==> config.mk <==
export PLATFORM = asap7
export DESIGN_NAME = button_debounce_scheduler
export DESIGN_NICKNAME = d
export VERILOG_FILES = /design/src/rtl/button_debounce_scheduler.sv
export SDC_FILE = /design/constraint.sdc
export NUM_CORES = 1
export LEC_CHECK = 0
export ABC_AREA = 1
export ABC_CLOCK_PERIOD_IN_PS = 492
export BUFFER_PORTS_ARGS = -buffer_cell BUFx4_ASAP7_75t_R
export CORE_ASPECT_RATIO = 0.7
export CORE_MARGIN = 1.2
export CORE_UTILIZATION = 40
export CORNER = BC
export DETAILED_ROUTE_END_ITERATION = 7
export PLACE_DENSITY = 0.67
export SYNTH_ARGS = -nofsm -noshare
export SYNTH_HDL_FRONTEND = slang
export SYNTH_SLANG_ARGS = --single-unit
==> constraint.sdc <==
# times in ps, capacitances in fF
create_clock -name clk -period 492 [get_ports clk]
set_clock_uncertainty 20 [all_clocks]
set_input_delay 123 -clock clk [delete_from_list [all_inputs] [get_ports clk]]
set_output_delay 123 -clock clk [all_outputs]
set_load 2 [all_outputs]
==> src/rtl/button_debounce_scheduler.sv <==
// Round-robin debounce controller: one shared stability counter services N_BTN
// synchronized buttons and reports accepted level changes as a valid/ready event stream.
module button_debounce_scheduler #(
    parameter int unsigned N_BTN      = 4,
    parameter int unsigned STABLE_CNT = 19,
    parameter int unsigned CNT_W      = 6,
    parameter int unsigned ID_W       = 2
) (
    input  logic             clk,
    input  logic             rst_n,
    input  logic [N_BTN-1:0] button,
    output logic [N_BTN-1:0] level,
    output logic             evt_valid,
    input  logic             evt_ready,
    output logic [ID_W-1:0]  evt_id,
    output logic             evt_dir,
    output logic             busy
);

    localparam logic [1:0] ST_IDLE  = 2'd0;
    localparam logic [1:0] ST_COUNT = 2'd1;
    localparam logic [1:0] ST_EMIT  = 2'd2;

    localparam logic [ID_W-1:0]  LAST_ID  = ID_W'(N_BTN - 1);
    localparam logic [CNT_W-1:0] CNT_LAST = CNT_W'(STABLE_CNT - 1);

    logic [N_BTN-1:0] sync_meta;
    logic [N_BTN-1:0] sync_q;
    logic [N_BTN-1:0] pending;

    logic [1:0]       state_q,   state_d;
    logic [ID_W-1:0]  sel_q,     sel_d;
    logic             target_q,  target_d;
    logic [CNT_W-1:0] cnt_q,     cnt_d;
    logic [ID_W-1:0]  rr_ptr_q,  rr_ptr_d;
    logic [N_BTN-1:0] level_d;
    logic             evt_valid_d;
    logic [ID_W-1:0]  evt_id_d;
    logic             evt_dir_d;

    logic             found;
    logic [ID_W-1:0]  pick;
    logic [ID_W-1:0]  sel_inc;

    // A button needs service whenever its synchronized value disagrees with its accepted level
    assign pending = sync_q ^ level;
    assign sel_inc = (sel_q == LAST_ID) ? '0 : sel_q + ID_W'(1);

    // First pending index at or above rr_ptr, wrapping around
    always_comb begin
        int unsigned idx;
        idx   = 0;
        found = 1'b0;
        pick  = '0;
        for (int unsigned k = 0; k < N_BTN; k++) begin
            idx = 32'(rr_ptr_q) + k;
            if (idx >= N_BTN) begin
                idx = idx - N_BTN;
            end
            if (!found && pending[ID_W'(idx)]) begin
                found = 1'b1;
                pick  = ID_W'(idx);
            end
        end
    end

    // Next-state and output decode
    always_comb begin
        state_d     = state_q;
        sel_d       = sel_q;
        target_d    = target_q;
        cnt_d       = cnt_q;
        rr_ptr_d    = rr_ptr_q;
        level_d     = level;
        evt_valid_d = evt_valid;
        evt_id_d    = evt_id;
        evt_dir_d   = evt_dir;

        case (state_q)
            ST_IDLE: begin
                if (found) begin
                    sel_d    = pick;
                    target_d = ~level[pick];
                    cnt_d    = '0;
                    state_d  = ST_COUNT;
                end
            end
            ST_COUNT: begin
                if (sync_q[sel_q] != target_q) begin
                    rr_ptr_d = sel_inc;
                    state_d  = ST_IDLE;
                end else if (cnt_q == CNT_LAST) begin
                    level_d[sel_q] = target_q;
                    evt_valid_d    = 1'b1;
                    evt_id_d       = sel_q;
                    evt_dir_d      = target_q;
                    state_d        = ST_EMIT;
                end else begin
                    cnt_d = cnt_q + CNT_W'(1);
                end
            end
            ST_EMIT: begin
                if (evt_ready) begin
                    evt_valid_d = 1'b0;
                    rr_ptr_d    = sel_inc;
                    state_d     = ST_IDLE;
                end
            end
            default: begin
                state_d = ST_IDLE;
            end
        endcase
    end

    always_ff @(posedge clk or negedge rst_n) begin
        if (!rst_n) begin
            sync_meta <= '0;
            sync_q    <= '0;
            state_q   <= ST_IDLE;
            sel_q     <= '0;
            target_q  <= 1'b0;
            cnt_q     <= '0;
            rr_ptr_q  <= '0;
            level     <= '0;
            evt_valid <= 1'b0;
            evt_id    <= '0;
            evt_dir   <= 1'b0;
            busy      <= 1'b0;
        end else begin
            sync_meta <= button;
            sync_q    <= sync_meta;
            state_q   <= state_d;
            sel_q     <= sel_d;
            target_q  <= target_d;
            cnt_q     <= cnt_d;
            rr_ptr_q  <= rr_ptr_d;
            level     <= level_d;
            evt_valid <= evt_valid_d;
            evt_id    <= evt_id_d;
            evt_dir   <= evt_dir_d;
            busy      <= (state_d != ST_IDLE);
        end
    end

endmodule

# [After elaboration in Yosys (flattened, before gate mapping)]
# Index checks and enable logic that the tools add are counted.
[word_totals] register_bits=30 in_bits=7 output_inout_bits=9 elab_cells=106
[classes] n_addsub=9 order_cmp=11 n_eq_ne=11 n_mux=44 bitwise=3 n_reduce_logical=16
[ops] op="$mux W2" count=15
[ops] op="$lt A2 B3 Y1 const B" count=6
[ops] op="$mux W6" count=3
[ops] op="$mux W1" count=14
[ops] op="$bmux W1 S2" count=6
[ops] op="$ne A2 B2 Y1 const B" count=6
[ops] op="$pmux W6 S2" count=1
[ops] op="$ge A3 B3 Y1 const B" count=3
[ops] op="$reduce_and A4 Y1" count=2
[ops] op="$sub A2 B1 Y2 const B" count=4
[ops] op="$add A2 B2 Y3 const B" count=2
[ops] op="$add A6 B1 Y6 const B" count=1
[ops] op="$eq A6 B5 Y1 const B" count=1
[ops] op="$pmux W2 S3" count=1
[ops] op="$reduce_and A3 Y1" count=2
[ops] op="$reduce_bool A2 Y1" count=3
[ops] op="$bwmux W4" count=1
[ops] op="$eq A2 B2 Y1 const B" count=2
[ops] op="$logic_and A1 B1 Y1" count=4
[ops] op="$pmux W2 S2" count=1
[ops] op="$xor A4 B4 Y4" count=1
[ops] op="$add A2 B1 Y3 const B" count=1
[ops] op="$ge A2 B3 Y1 const B" count=1
[ops] op="$logic_not A1 Y1" count=3
[ops] op="other kinds (9)" count=10

# [Depth between registers and ports, before layout]
# Gate-level depths: netlist of the first run.
[depth] word_depth=17 mapped_depth=11 ltp_nobuf=10

# [Worst setup path before layout of the first run]
# OpenSTA, ideal clock, no wires.
[synth_timing] kind="flip-flop to flip-flop" from="reg sel_q[0]" to="reg cnt_q[3]" setup_ps=15.4 arrival_ps=211.4 required_time_ps=456.6 setup_slack_ps=245.2 stages_incl_launch_ff=12 path_buffers=1 period_less_slack_ps=246.8 cell_sequence="DFFASRHQNx1 > INVx4 > NOR2x2 > INVx3 > OAI22x1 > NOR2x1 > XOR2x2 > OR4x2 > NAND2x2 > BUFx12f > NAND2x1 > OAI21x1"
[synth_via] elab_chain_cells=5
[synth_lines] element="start: declaration" line="32" rtl="logic [ID_W-1:0] sel_q, sel_d;"
[synth_lines] element="start signal: assignment" line="133" rtl="sel_q <= sel_d;"
[synth_lines] element="$bmux W1 S2" line="89" rtl="if (sync_q[sel_q] != target_q) begin"
[synth_lines] element="$mux W1 (implied by the code)" line="89"
[synth_lines] element="$ne A1 B1 Y1" line="89"
[synth_lines] element="$ne A2 B2 Y1 (no line)"
[synth_lines] element="$reduce_and A4 Y1 (no line)"
[synth_lines] element="end signal: assignment" line="135" rtl="cnt_q <= cnt_d;"
[synth_lines] element="end: declaration" line="34" rtl="logic [CNT_W-1:0] cnt_q, cnt_d;"
# No other way between the ends. The select of a mux whose other input is x is not followed.
# A chain may end at the register's enable or synchronous reset.

# [Worst setup path in the final report of the first run]
[layout_timing] from="reg rr_ptr_q[0]" to="reg busy"
[layout_via] elab_chain_cells=17 word_cells_on_any_way=36 cone_classes="7 x add/sub; 4 x order compare; 18 x mux; 7 x reduce/logical"
[layout_lines] element="start: declaration" line="35" rtl="logic [ID_W-1:0] rr_ptr_q, rr_ptr_d;"
[layout_lines] element="start signal: assignment" line="136" rtl="rr_ptr_q <= rr_ptr_d;"
[layout_lines] element="branches (longest 13 deep; another with $add A2 B1 Y3)"
[layout_lines] element="$mux W1 *" line="60" rtl="if (!found && pending[ID_W'(idx)]) begin"
[layout_lines] element="$mux W2 *" line="81" rtl="if (found) begin"
[layout_lines] element="$pmux W2 S3 *" line="79" rtl="case (state_q)"
[layout_lines] element="$reduce_bool A2 Y1 *" line="141" rtl="busy <= (state_d != ST_IDLE);"
[layout_lines] element="end signal: assignment" line="141"
[layout_lines] element="end: declaration" line="17" rtl="output logic busy"
# Mark *: on every way between the ends. The select of a mux whose other input is x is not followed.

==> results.sh, run 1 <==
export IMPL_coreArea_um2=68.53
export IMPL_timing_fmax_mhz=3324
export IMPL_leakagePower_nw=17.24
export IMPL_dr_pass1_iters=3
export IMPL_worstPathCellList="INVx2 -> NAND2x1 -> NAND2x1 -> NOR2x1 -> NAND2x1 -> NAND3x2 -> NAND2x2 -> OR2x2"
export IMPL_syn_area_um2=29.16
export IMPL_fin_crit_sh_pct=61.15
export IMPL_path_max_fanout=12
export IMPL_pwr_share_comb_pct=60.0
export IMPL_ctsHoldBuffers=0
export IMPL_cts_tree="built"
export IMPL_synth_seq_cells=30
export IMPL_chipHeight_um=9.544
export IMPL_path_buf_inv=1
export IMPL_synth_top_area_cell="DFFASRHQNx1"
export IMPL_worst_setup_path_type="register to register"
export IMPL_avgRoutedWirePerCell_um=1.582
export IMPL_grt_pass1_wl_um=807
export IMPL_yosysSeqAreaShare_pct=39.00
export IMPL_routed_wl_um=500
export IMPL_overflow=0
export IMPL_start_util_pct=42.55
export IMPL_yosysWarningCount=1
export IMPL_clkLatencyLatePin_ps=37
export IMPL_area_delta_synth_final_pct=16.25
export IMPL_final_layout_size_suffix_gt1_share_pct=21.05
export IMPL_slowest_delay_ps=84
export IMPL_fin_hold_ws_ps=10.70
export IMPL_grt_max_degree=31
export IMPL_post_cts_setup_buffers=0
export IMPL_syn_avg_cell_area_um2=0.1350
export IMPL_end_kind="register"
export IMPL_seq_power_share_pct=25.6
export IMPL_multi_input_area_um2=15.63
export IMPL_cts_sinks=30
export IMPL_syn_inst=216
export IMPL_cts_max_path_buffers=2
export IMPL_n_fill_cell=362
export IMPL_final_common_cell="NAND2x1"
export IMPL_irDropWorstVdd_uv=4472
export IMPL_die_w_um=12.61
export IMPL_worst_path_max_delay_cell="DFFASRHQNx1"
export IMPL_place_ws_ps=196.9
export IMPL_setup_violations_final=0
export IMPL_yosysTopAreaCellShare_pct=39.00
export IMPL_htree_levels=2
export IMPL_die_area_um2=120.3
export IMPL_io_buffers=15
export IMPL_drv_slew=0
export IMPL_root_buffer="BUFx2"
export IMPL_switching_share_pct=51.25
export IMPL_slew_headroom_pct=69.09
export IMPL_antenna_cells=0
export IMPL_synth_area_leaders="DFFASRHQNx1, NAND2x1, NOR2x1"
export IMPL_dp_hpwl_um=404.7
export IMPL_drc_errors=0
export IMPL_drt_iter0_markers=34
export IMPL_ctsResizeCount=0
export IMPL_fp_row_count=25
export IMPL_num_vias=1881
export IMPL_nNetsFinal=272
export IMPL_status="finished clean"
export IMPL_hold_viol=0
export IMPL_ios=16
export IMPL_grt_util_all_layers_pct=5.302
export IMPL_min_period_ps=300.8
export IMPL_power_switching_w=0.0002554
export IMPL_cts_reportedPaths_clkPinSlew_ps=23
export IMPL_hold_path_class="register to register"
export IMPL_cts_inserted_buffers=5
export IMPL_critPathRequiredTime_ps=496
export IMPL_detail_route_antenna_nets=0
export IMPL_fin_ws_ps=191.2
export IMPL_crit_family="simple AND/OR/NAND/NOR gates"
export IMPL_synth_distinct_cells=29
export IMPL_critPathLaunchType="register"
export IMPL_p_int_w=0.0002429
export IMPL_arrival_ps=305
export IMPL_maxCapViolCount=0
export IMPL_regArea_um2=11.37
export IMPL_vias_per_cell=5.953
export IMPL_power_density_nw_per_um2=14700
export IMPL_p_clk_share_pct=14.4
export IMPL_worstMarginPinSlew_ps=98.91
export IMPL_layout_common_cells="NAND2x1, INVx1, DFFASRHQNx1, TIEHIx1, NOR2x1"
export IMPL_setup_tns_ps=0
export IMPL_finalWeightedCongestion=0.5765
export IMPL_first_global_vias=1673
export IMPL_rsz0062_at_grt="no"
export IMPL_crit_top_cell="NAND2x1"
[cells in the mapped netlist]
| cell | n |
|---|---|
| NAND2x1 | 40 |
| INVx1 | 32 |
| DFFASRHQNx1 | 30 |
| NOR2x1 | 20 |
| AOI21x1 | 15 |
| AO21x1 | 14 |
| OAI21x1 | 14 |
| XOR2x2 | 8 |
| AND2x2 | 5 |
| OA21x2 | 5 |
| AND3x1 | 4 |
| XNOR2x2 | 4 |
| INVx2 | 3 |
| NOR3x1 | 3 |
| AOI211x1 | 2 |
| NAND3x1 | 2 |
| OAI22x1 | 2 |
| OR4x2 | 2 |
| AND4x1 | 1 |
| BUFx12f | 1 |
| BUFx4f | 1 |
| INVx3 | 1 |
| INVx4 | 1 |
| NAND2x2 | 1 |
| NAND3x2 | 1 |
| NOR2x2 | 1 |
| OR2x2 | 1 |
| OR4x1 | 1 |
| TIEHIx1 | 1 |
[final timing paths]
path	startpoint	endpoint	slack, ps	cells after the start
worst min register to register	sync_meta[3]	sync_q[3]	11	1
worst max register to register	rr_ptr_q[0]	busy	191	8
worst min-delay path	sync_meta[3]	sync_q[3]	11	1
min in group asynchronous	rst_n	cnt_q[4]	69	1
max in group asynchronous	rst_n	level[3]	361	1
worst max-delay path	rr_ptr_q[0]	busy	191	8
[final cells by class]
type                       instances  share of cell area (%)
clock inverter                     1                  0.2581
timing repair buffer              15                   4.516
clock buffer                       7                   2.280
multi-input combinational        146                   46.11
tie                               30                   3.871
sequential                        30                   33.55
tap                               50                   4.301
inverter                          37                   5.118
[registers in the layout (all words and copies together), names as in the netlist]
name / cells
cnt_q: 6
level: 4
sync_meta: 4
sync_q: 4
evt_id: 2
rr_ptr_q: 2
sel_q: 2
state_q: 2
busy: 1
evt_dir: 1
evt_valid: 1
target_q: 1
[logic make-up (layout without fill, tap and decap cells)]
| kind of cell | after synthesis | count (layout) | synth area share [%] |
|---|---|---|---|
| XOR/XNOR | 12 | 12 | 6.600 |
| buffers and inverters | 39 | 60 | 7.250 |
| other | 1 | 30 | 0.1500 |
| AO/OA/AOI/OAI | 52 | 52 | 19.75 |
| flip-flops | 30 | 30 | 39.00 |
| AND/OR/NAND/NOR | 82 | 82 | 27.25 |
[routing by layer]
| metal | track usage (%) | wire (um) |
|---|---|---|
| M7 | 0 | 0 |
| M6 | 0 | 0 |
| M5 | 1.380 | 12 |
| M4 | 1.624 | 31 |
| M3 | 8.761 | 213 |
| M2 | 14.13 | 242 |
[stage by stage]
step	power (W)	area [um^2]	utilization (%)	instances
after floorplan	0.0004151	30.43	-	245
after global placement	0.0004285	33.04	48.21	308
after detailed placement	0.0004290	33.04	48.21	308
after CTS	0.0004996	33.90	49.47	316
after global routing	0.0005199	33.90	49.47	316
final	0.0004983	33.90	49.47	316
[power groups by stage]
stage	logic, W	clock network [W]	registers [W]
final	0.000299	0.0000718	0.000128
after global routing	0.000315	0.0000756	0.000129
after CTS	0.000300	0.0000724	0.000128
after detailed placement	0.000299	0	0.000130
after global placement	0.000299	0	0.000129
after floorplan	0.000295	0	0.000120
Power figures use the tool's default switching activity.
==> run 2: changes to the inputs <==
--- a/config.mk
+++ b/config.mk
@@ -6,7 +6,7 @@
 export NUM_CORES = 1
 export LEC_CHECK = 0
 export ABC_AREA = 1
-export ABC_CLOCK_PERIOD_IN_PS = 492
+export ABC_CLOCK_PERIOD_IN_PS = 290
 export BUFFER_PORTS_ARGS = -buffer_cell BUFx4_ASAP7_75t_R
 export CORE_ASPECT_RATIO = 0.7
 export CORE_MARGIN = 1.2
==> constraint.sdc (replaced) <==
# times in ps, capacitances in fF
create_clock -name clk -period 290 [get_ports clk]
set_clock_uncertainty 20 [all_clocks]
set_input_delay 72.5 -clock clk [delete_from_list [all_inputs] [get_ports clk]]
set_output_delay 72.5 -clock clk [all_outputs]
set_load 2 [all_outputs]
==> results.sh, run 2 (synthesized netlist as in run 1, its figures left out) <==
export IMPL_status="finished clean"
export IMPL_drv_slew=0
export IMPL_worst_setup_path_type="register to register"
export IMPL_hold_path_class="register to register"
export IMPL_io_buffers=15
export IMPL_finalInstanceArea_um2=33.99
export IMPL_worstMarginPinSlew_ps=69.43
export IMPL_arrival_ps=270
export IMPL_final_layout_size_suffix_gt1_share_pct=21.35
export IMPL_r2r_end="cnt_q[3]"
export IMPL_maxCapViolCount=0
export IMPL_fin_crit_sh_pct=91.73
export IMPL_cts_tree="built"
export IMPL_power_w=0.0008508
export IMPL_timing_rr_start="sel_q[0]"
export IMPL_vias_per_cell=6.082
export IMPL_ios=16
export IMPL_grt_pass1_wl_um=840
export IMPL_timing_fmax_mhz=3759
export IMPL_root_buffer="BUFx2"
export IMPL_m4_length_um=41
export IMPL_num_vias=1928
export IMPL_first_global_vias=1706
export IMPL_rsz0062_at_grt="no"
export IMPL_slowest_delay_ps=62
export IMPL_worst_path_max_delay_cell="DFFASRHQNx1"
export IMPL_layout_common_cells="NAND2x1, INVx1, DFFASRHQNx1, TIEHIx1, NOR2x1"
export IMPL_whs_path_depth=1
export IMPL_hold_viol=0
export IMPL_post_cts_setup_buffers=0
export IMPL_cts_reportedPaths_clkPinSlew_ps=24
export IMPL_largest_register="cnt_q"
export IMPL_coreArea_um2=68.53
export IMPL_area_delta_synth_final_pct=16.55
export IMPL_min_period_ps=266.0
export IMPL_ctsHoldBuffers=0
export IMPL_die_w_um=12.61
export IMPL_whs_endpoint="sync_q[1]"
export IMPL_grt_util_all_layers_pct=5.483
export IMPL_overflow=0
export IMPL_stdcell_count=317
export IMPL_cts_inserted_buffers=5
export IMPL_crit_family="simple AND/OR/NAND/NOR gates"
export IMPL_dp_hpwl_um=401.2
export IMPL_m2_length_um=235
export IMPL_routed_wl_um=503
export IMPL_fp_row_count=25
export IMPL_placed_area_um2=33.13
export IMPL_slew_headroom_pct=78.30
export IMPL_wl_m3_um=215
export IMPL_nNetsFinal=273
export IMPL_post_place_cells=309
export IMPL_chipHeight_um=9.544
export IMPL_power_density_nw_per_um2=25030
export IMPL_end_kind="register"
export IMPL_drt_iter0_markers=43
export IMPL_ctsResizeCount=0
export IMPL_final_common_cell="NAND2x1"
export IMPL_leakagePower_nw=17.31
export IMPL_rr_worst_depth=10
export IMPL_clkLatencyLatePin_ps=38
export IMPL_grt_max_degree=31
export IMPL_hold_start="sync_meta[1]"
export IMPL_cts_max_path_buffers=2
export IMPL_die_area_um2=120.3
export IMPL_setup_tns_ps=0
export IMPL_irDropWorstVdd_uv=6470
export IMPL_worstPathCellList="INVx4 -> NOR2x2 -> INVx3 -> OAI22x1 -> NOR2x1 -> XOR2x2 -> OR4x2 -> NAND2x2 -> NAND2x1 -> OAI21x1"
export IMPL_avgRoutedWirePerCell_um=1.587
export IMPL_setup_violations_final=0
export IMPL_finalWeightedCongestion=0.5797
export IMPL_path_buf_inv=2
export IMPL_path_max_fanout=11
export IMPL_rrSetupSlack_ps=24
export IMPL_critPathLaunchType="register"
export IMPL_cp_startpoint="sel_q[0]"
export IMPL_antenna_cells=0
export IMPL_critPathRequiredTime_ps=294
export IMPL_htree_levels=2
export IMPL_dr_pass1_iters=2
export IMPL_detail_route_antenna_nets=0
export IMPL_drc_errors=0
export IMPL_largest_reg_flops=6
export IMPL_start_util_pct=42.55
export IMPL_cp_depth=10
export IMPL_cts_sinks=30
## run 2: cell count changes in the layout (fill, tap and decap cells not counted), sizes merged
cell and delta:
BUF +1
## run 2: layout make-up
type | instances | area, um^2
tap | 50 | 1.458
inverter | 37 | 1.735
sequential | 30 | 11.37
tie | 30 | 1.312
clock inverter | 1 | 0.08748
fill | 359 | 34.54
timing repair buffer | 16 | 1.618
multi-input combinational | 146 | 15.63
clock buffer | 7 | 0.7727
## run 2: how the worst max path moves through the flow
stage,endpoint,slack (ps)
after floorplan,cnt_q[3],43
after global placement,busy,29
after detailed placement,cnt_q[3],29
after CTS,busy,25
after global routing,cnt_q[3],14
final,cnt_q[3],24
## run 2: per-layer routing
layer | part of all wire (%) | global-route usage, % | vias up
M7 | 0 | 0 | -
M6 | 0 | 0 | 0
M5 | 2.0 | 1.345 | 0
M4 | 8.2 | 1.982 | 17
M3 | 43 | 9.366 | 101
M2 | 47 | 14.07 | 1059
M1 | - | - | 751
## run 2: through the flow
step / setup WS [ps] / hold WS (ps) / utilization (%)
floorplan: 43.18 / 10.83 / -
global placement: 28.67 / 10.98 / 48.34
detailed placement: 29.47 / 11.05 / 48.34
CTS: 24.97 / 11.42 / 49.60
global route: 14.14 / 12.56 / 49.60
finish: 24.00 / 11.12 / 49.60
## run 2: where the power goes
| part | switching (W) | internal (W) | total [W] |
|---|---|---|---|
| sequential | 0.0000442 | 0.000160 | 0.000205 |
| clock | 0.0000580 | 0.0000639 | 0.000122 |
| combinational | 0.000335 | 0.000189 | 0.000524 |
| total | 0.000437 | 0.000414 | 0.000851 |
==> run 3: changes to the inputs <==
--- a/config.mk
+++ b/config.mk
@@ -8,7 +8,7 @@
 export ABC_AREA = 1
 export ABC_CLOCK_PERIOD_IN_PS = 290
 export BUFFER_PORTS_ARGS = -buffer_cell BUFx4_ASAP7_75t_R
-export CORE_ASPECT_RATIO = 0.7
+export CORE_ASPECT_RATIO = 1.5
 export CORE_MARGIN = 1.2
 export CORE_UTILIZATION = 40
 export CORNER = BC
==> constraint.sdc (replaced) <==
# times in ps, capacitances in fF
create_clock -name clk -period 290 [get_ports clk]
set_clock_uncertainty 20 [all_clocks]
set_input_delay 58 -clock clk [delete_from_list [all_inputs] [get_ports clk]]
set_output_delay 58 -clock clk [all_outputs]
set_load 2 [all_outputs]
==> results.sh, run 3 (synthesized netlist as in run 1, its figures left out) <==
export IMPL_vias_per_cell=5.401
export IMPL_drv_slew=0
export IMPL_fin_crit_sh_pct=90.37
export IMPL_worstMarginPinSlew_ps=63.30
export IMPL_setup_tns_ps=0
export IMPL_overflow=0
export IMPL_fp_row_count=38
export IMPL_largest_reg_flops=6
export IMPL_root_buffer="BUFx2"
export IMPL_grt_pass1_wl_um=841
export IMPL_worst_setup_path_type="register to register"
export IMPL_io_buffers=15
export IMPL_cts_tree="built"
export IMPL_setup_violations_final=0
export IMPL_drt_iter0_markers=36
export IMPL_grt_util_all_layers_pct=5.611
export IMPL_final_layout_size_suffix_gt1_share_pct=22.51
export IMPL_arrival_ps=267
export IMPL_die_w_um=9.371
export IMPL_ios=16
export IMPL_start_util_pct=41.12
export IMPL_cts_sinks=30
export IMPL_post_place_cells=335
export IMPL_m2_length_um=159
export IMPL_routed_wl_um=515
export IMPL_min_period_ps=262.1
export IMPL_drc_errors=0
export IMPL_timing_fmax_mhz=3816
export IMPL_worst_path_max_delay_cell="DFFASRHQNx1"
export IMPL_m4_length_um=17
export IMPL_power_density_nw_per_um2=24410
export IMPL_maxCapViolCount=0
export IMPL_slowest_delay_ps=60
export IMPL_antenna_cells=0
export IMPL_first_global_vias=1781
export IMPL_coreArea_um2=70.92
export IMPL_hold_viol=0
export IMPL_stdcell_count=347
export IMPL_cts_max_path_buffers=2
export IMPL_htree_levels=2
export IMPL_cts_reportedPaths_clkPinSlew_ps=22
export IMPL_worstPathCellList="INVx4 -> NOR2x2 -> INVx3 -> OAI22x1 -> NOR2x1 -> XOR2x2 -> OR4x2 -> NAND2x2 -> OR2x2"
export IMPL_wl_m3_um=315
export IMPL_final_common_cell="NAND2x1"
export IMPL_critPathRequiredTime_ps=295
export IMPL_path_max_fanout=11
export IMPL_end_kind="register"
export IMPL_rsz0062_at_grt="no"
export IMPL_grt_max_degree=31
export IMPL_clkLatencyLatePin_ps=38
export IMPL_chipHeight_um=12.86
export IMPL_nNetsFinal=277
export IMPL_largest_register="cnt_q"
export IMPL_n_fill_cell=395
export IMPL_hold_path_class="input pin to async pin"
export IMPL_leakagePower_nw=17.48
export IMPL_critPathLaunchType="register"
export IMPL_finalWeightedCongestion=0.5074
export IMPL_detail_route_antenna_nets=0
export IMPL_post_cts_setup_buffers=0
export IMPL_num_vias=1874
export IMPL_status="finished clean"
export IMPL_dp_hpwl_um=436.9
export IMPL_layout_common_cells="NAND2x1, INVx1, DFFASRHQNx1, TIEHIx1, NOR2x1"
export IMPL_crit_family="simple AND/OR/NAND/NOR gates"
export IMPL_dr_pass1_iters=2
export IMPL_area_delta_synth_final_pct=20.15
export IMPL_slew_headroom_pct=80.22
export IMPL_cts_inserted_buffers=5
export IMPL_avgRoutedWirePerCell_um=1.484
export IMPL_die_area_um2=120.5
export IMPL_irDropWorstVdd_uv=4985
export IMPL_path_buf_inv=2
-- run 3: through the flow --
step / utilization, % / setup slack [ps] / cell area [um^2] / hold slack [ps] / power, W
2_1_floorplan: - / 43.18 / 30.43 / 10.83 / 0.0007042
3_3_place_gp: 47.78 / 35.50 / 33.88 / 10.87 / 0.0007377
3_5_place_dp: 47.78 / 32.95 / 33.88 / 11.38 / 0.0007376
4_1_cts: 48.99 / 28.50 / 34.74 / 1.026 / 0.0008577
5_1_grt: 49.40 / 20.28 / 35.04 / 1.097 / 0.0008894
6_report: 49.40 / 27.94 / 35.04 / 4.690 / 0.0008553
-- run 3: timing repair --
action	CTS	global route
endpoints found under the hold margin	0	4
hold buffers	0	4
resized for setup	0	0
setup endpoints to repair	0	0
-- run 3: metal layers --
metal,share of wire [%],up-vias,global-route usage [%]
M4,3.3,25,1.354
M7,0,-,0
M2,31,1041,9.122
M5,4.3,0,2.642
M1,-,758,-
M3,61,50,13.80
M6,0,0,0
-- run 3: path summary, 6_finish.rpt --
kind | start | endpoint | slack, ps | depth (start not counted)
setup / recovery | sel_q[0] | busy | 28 | 9
hold / removal | rst_n | evt_dir | 5 | 1
setup reg to reg | sel_q[0] | busy | 28 | 9
hold reg to reg | sync_meta[2] | sync_q[2] | 8 | 1
max in group asynchronous | rst_n | sync_meta[3] | 224 | 1
min in group clk | sync_meta[2] | sync_q[2] | 8 | 1
-- run 3: area by class of cell --
class	count	area, um^2	area share (%)
inverter	37	1.735	4.952
timing repair buffer	20	1.910	5.452
tap	76	2.216	6.325
tie	30	1.312	3.745
sequential	30	11.37	32.46
clock buffer	7	0.7727	2.206
multi-input combinational	146	15.63	44.61
clock inverter	1	0.08748	0.2497
-- run 3: where the power goes --
part,switching (W),internal (W)
registers,0.0000449,0.000161
logic,0.000339,0.000190
clock network,0.0000571,0.0000639
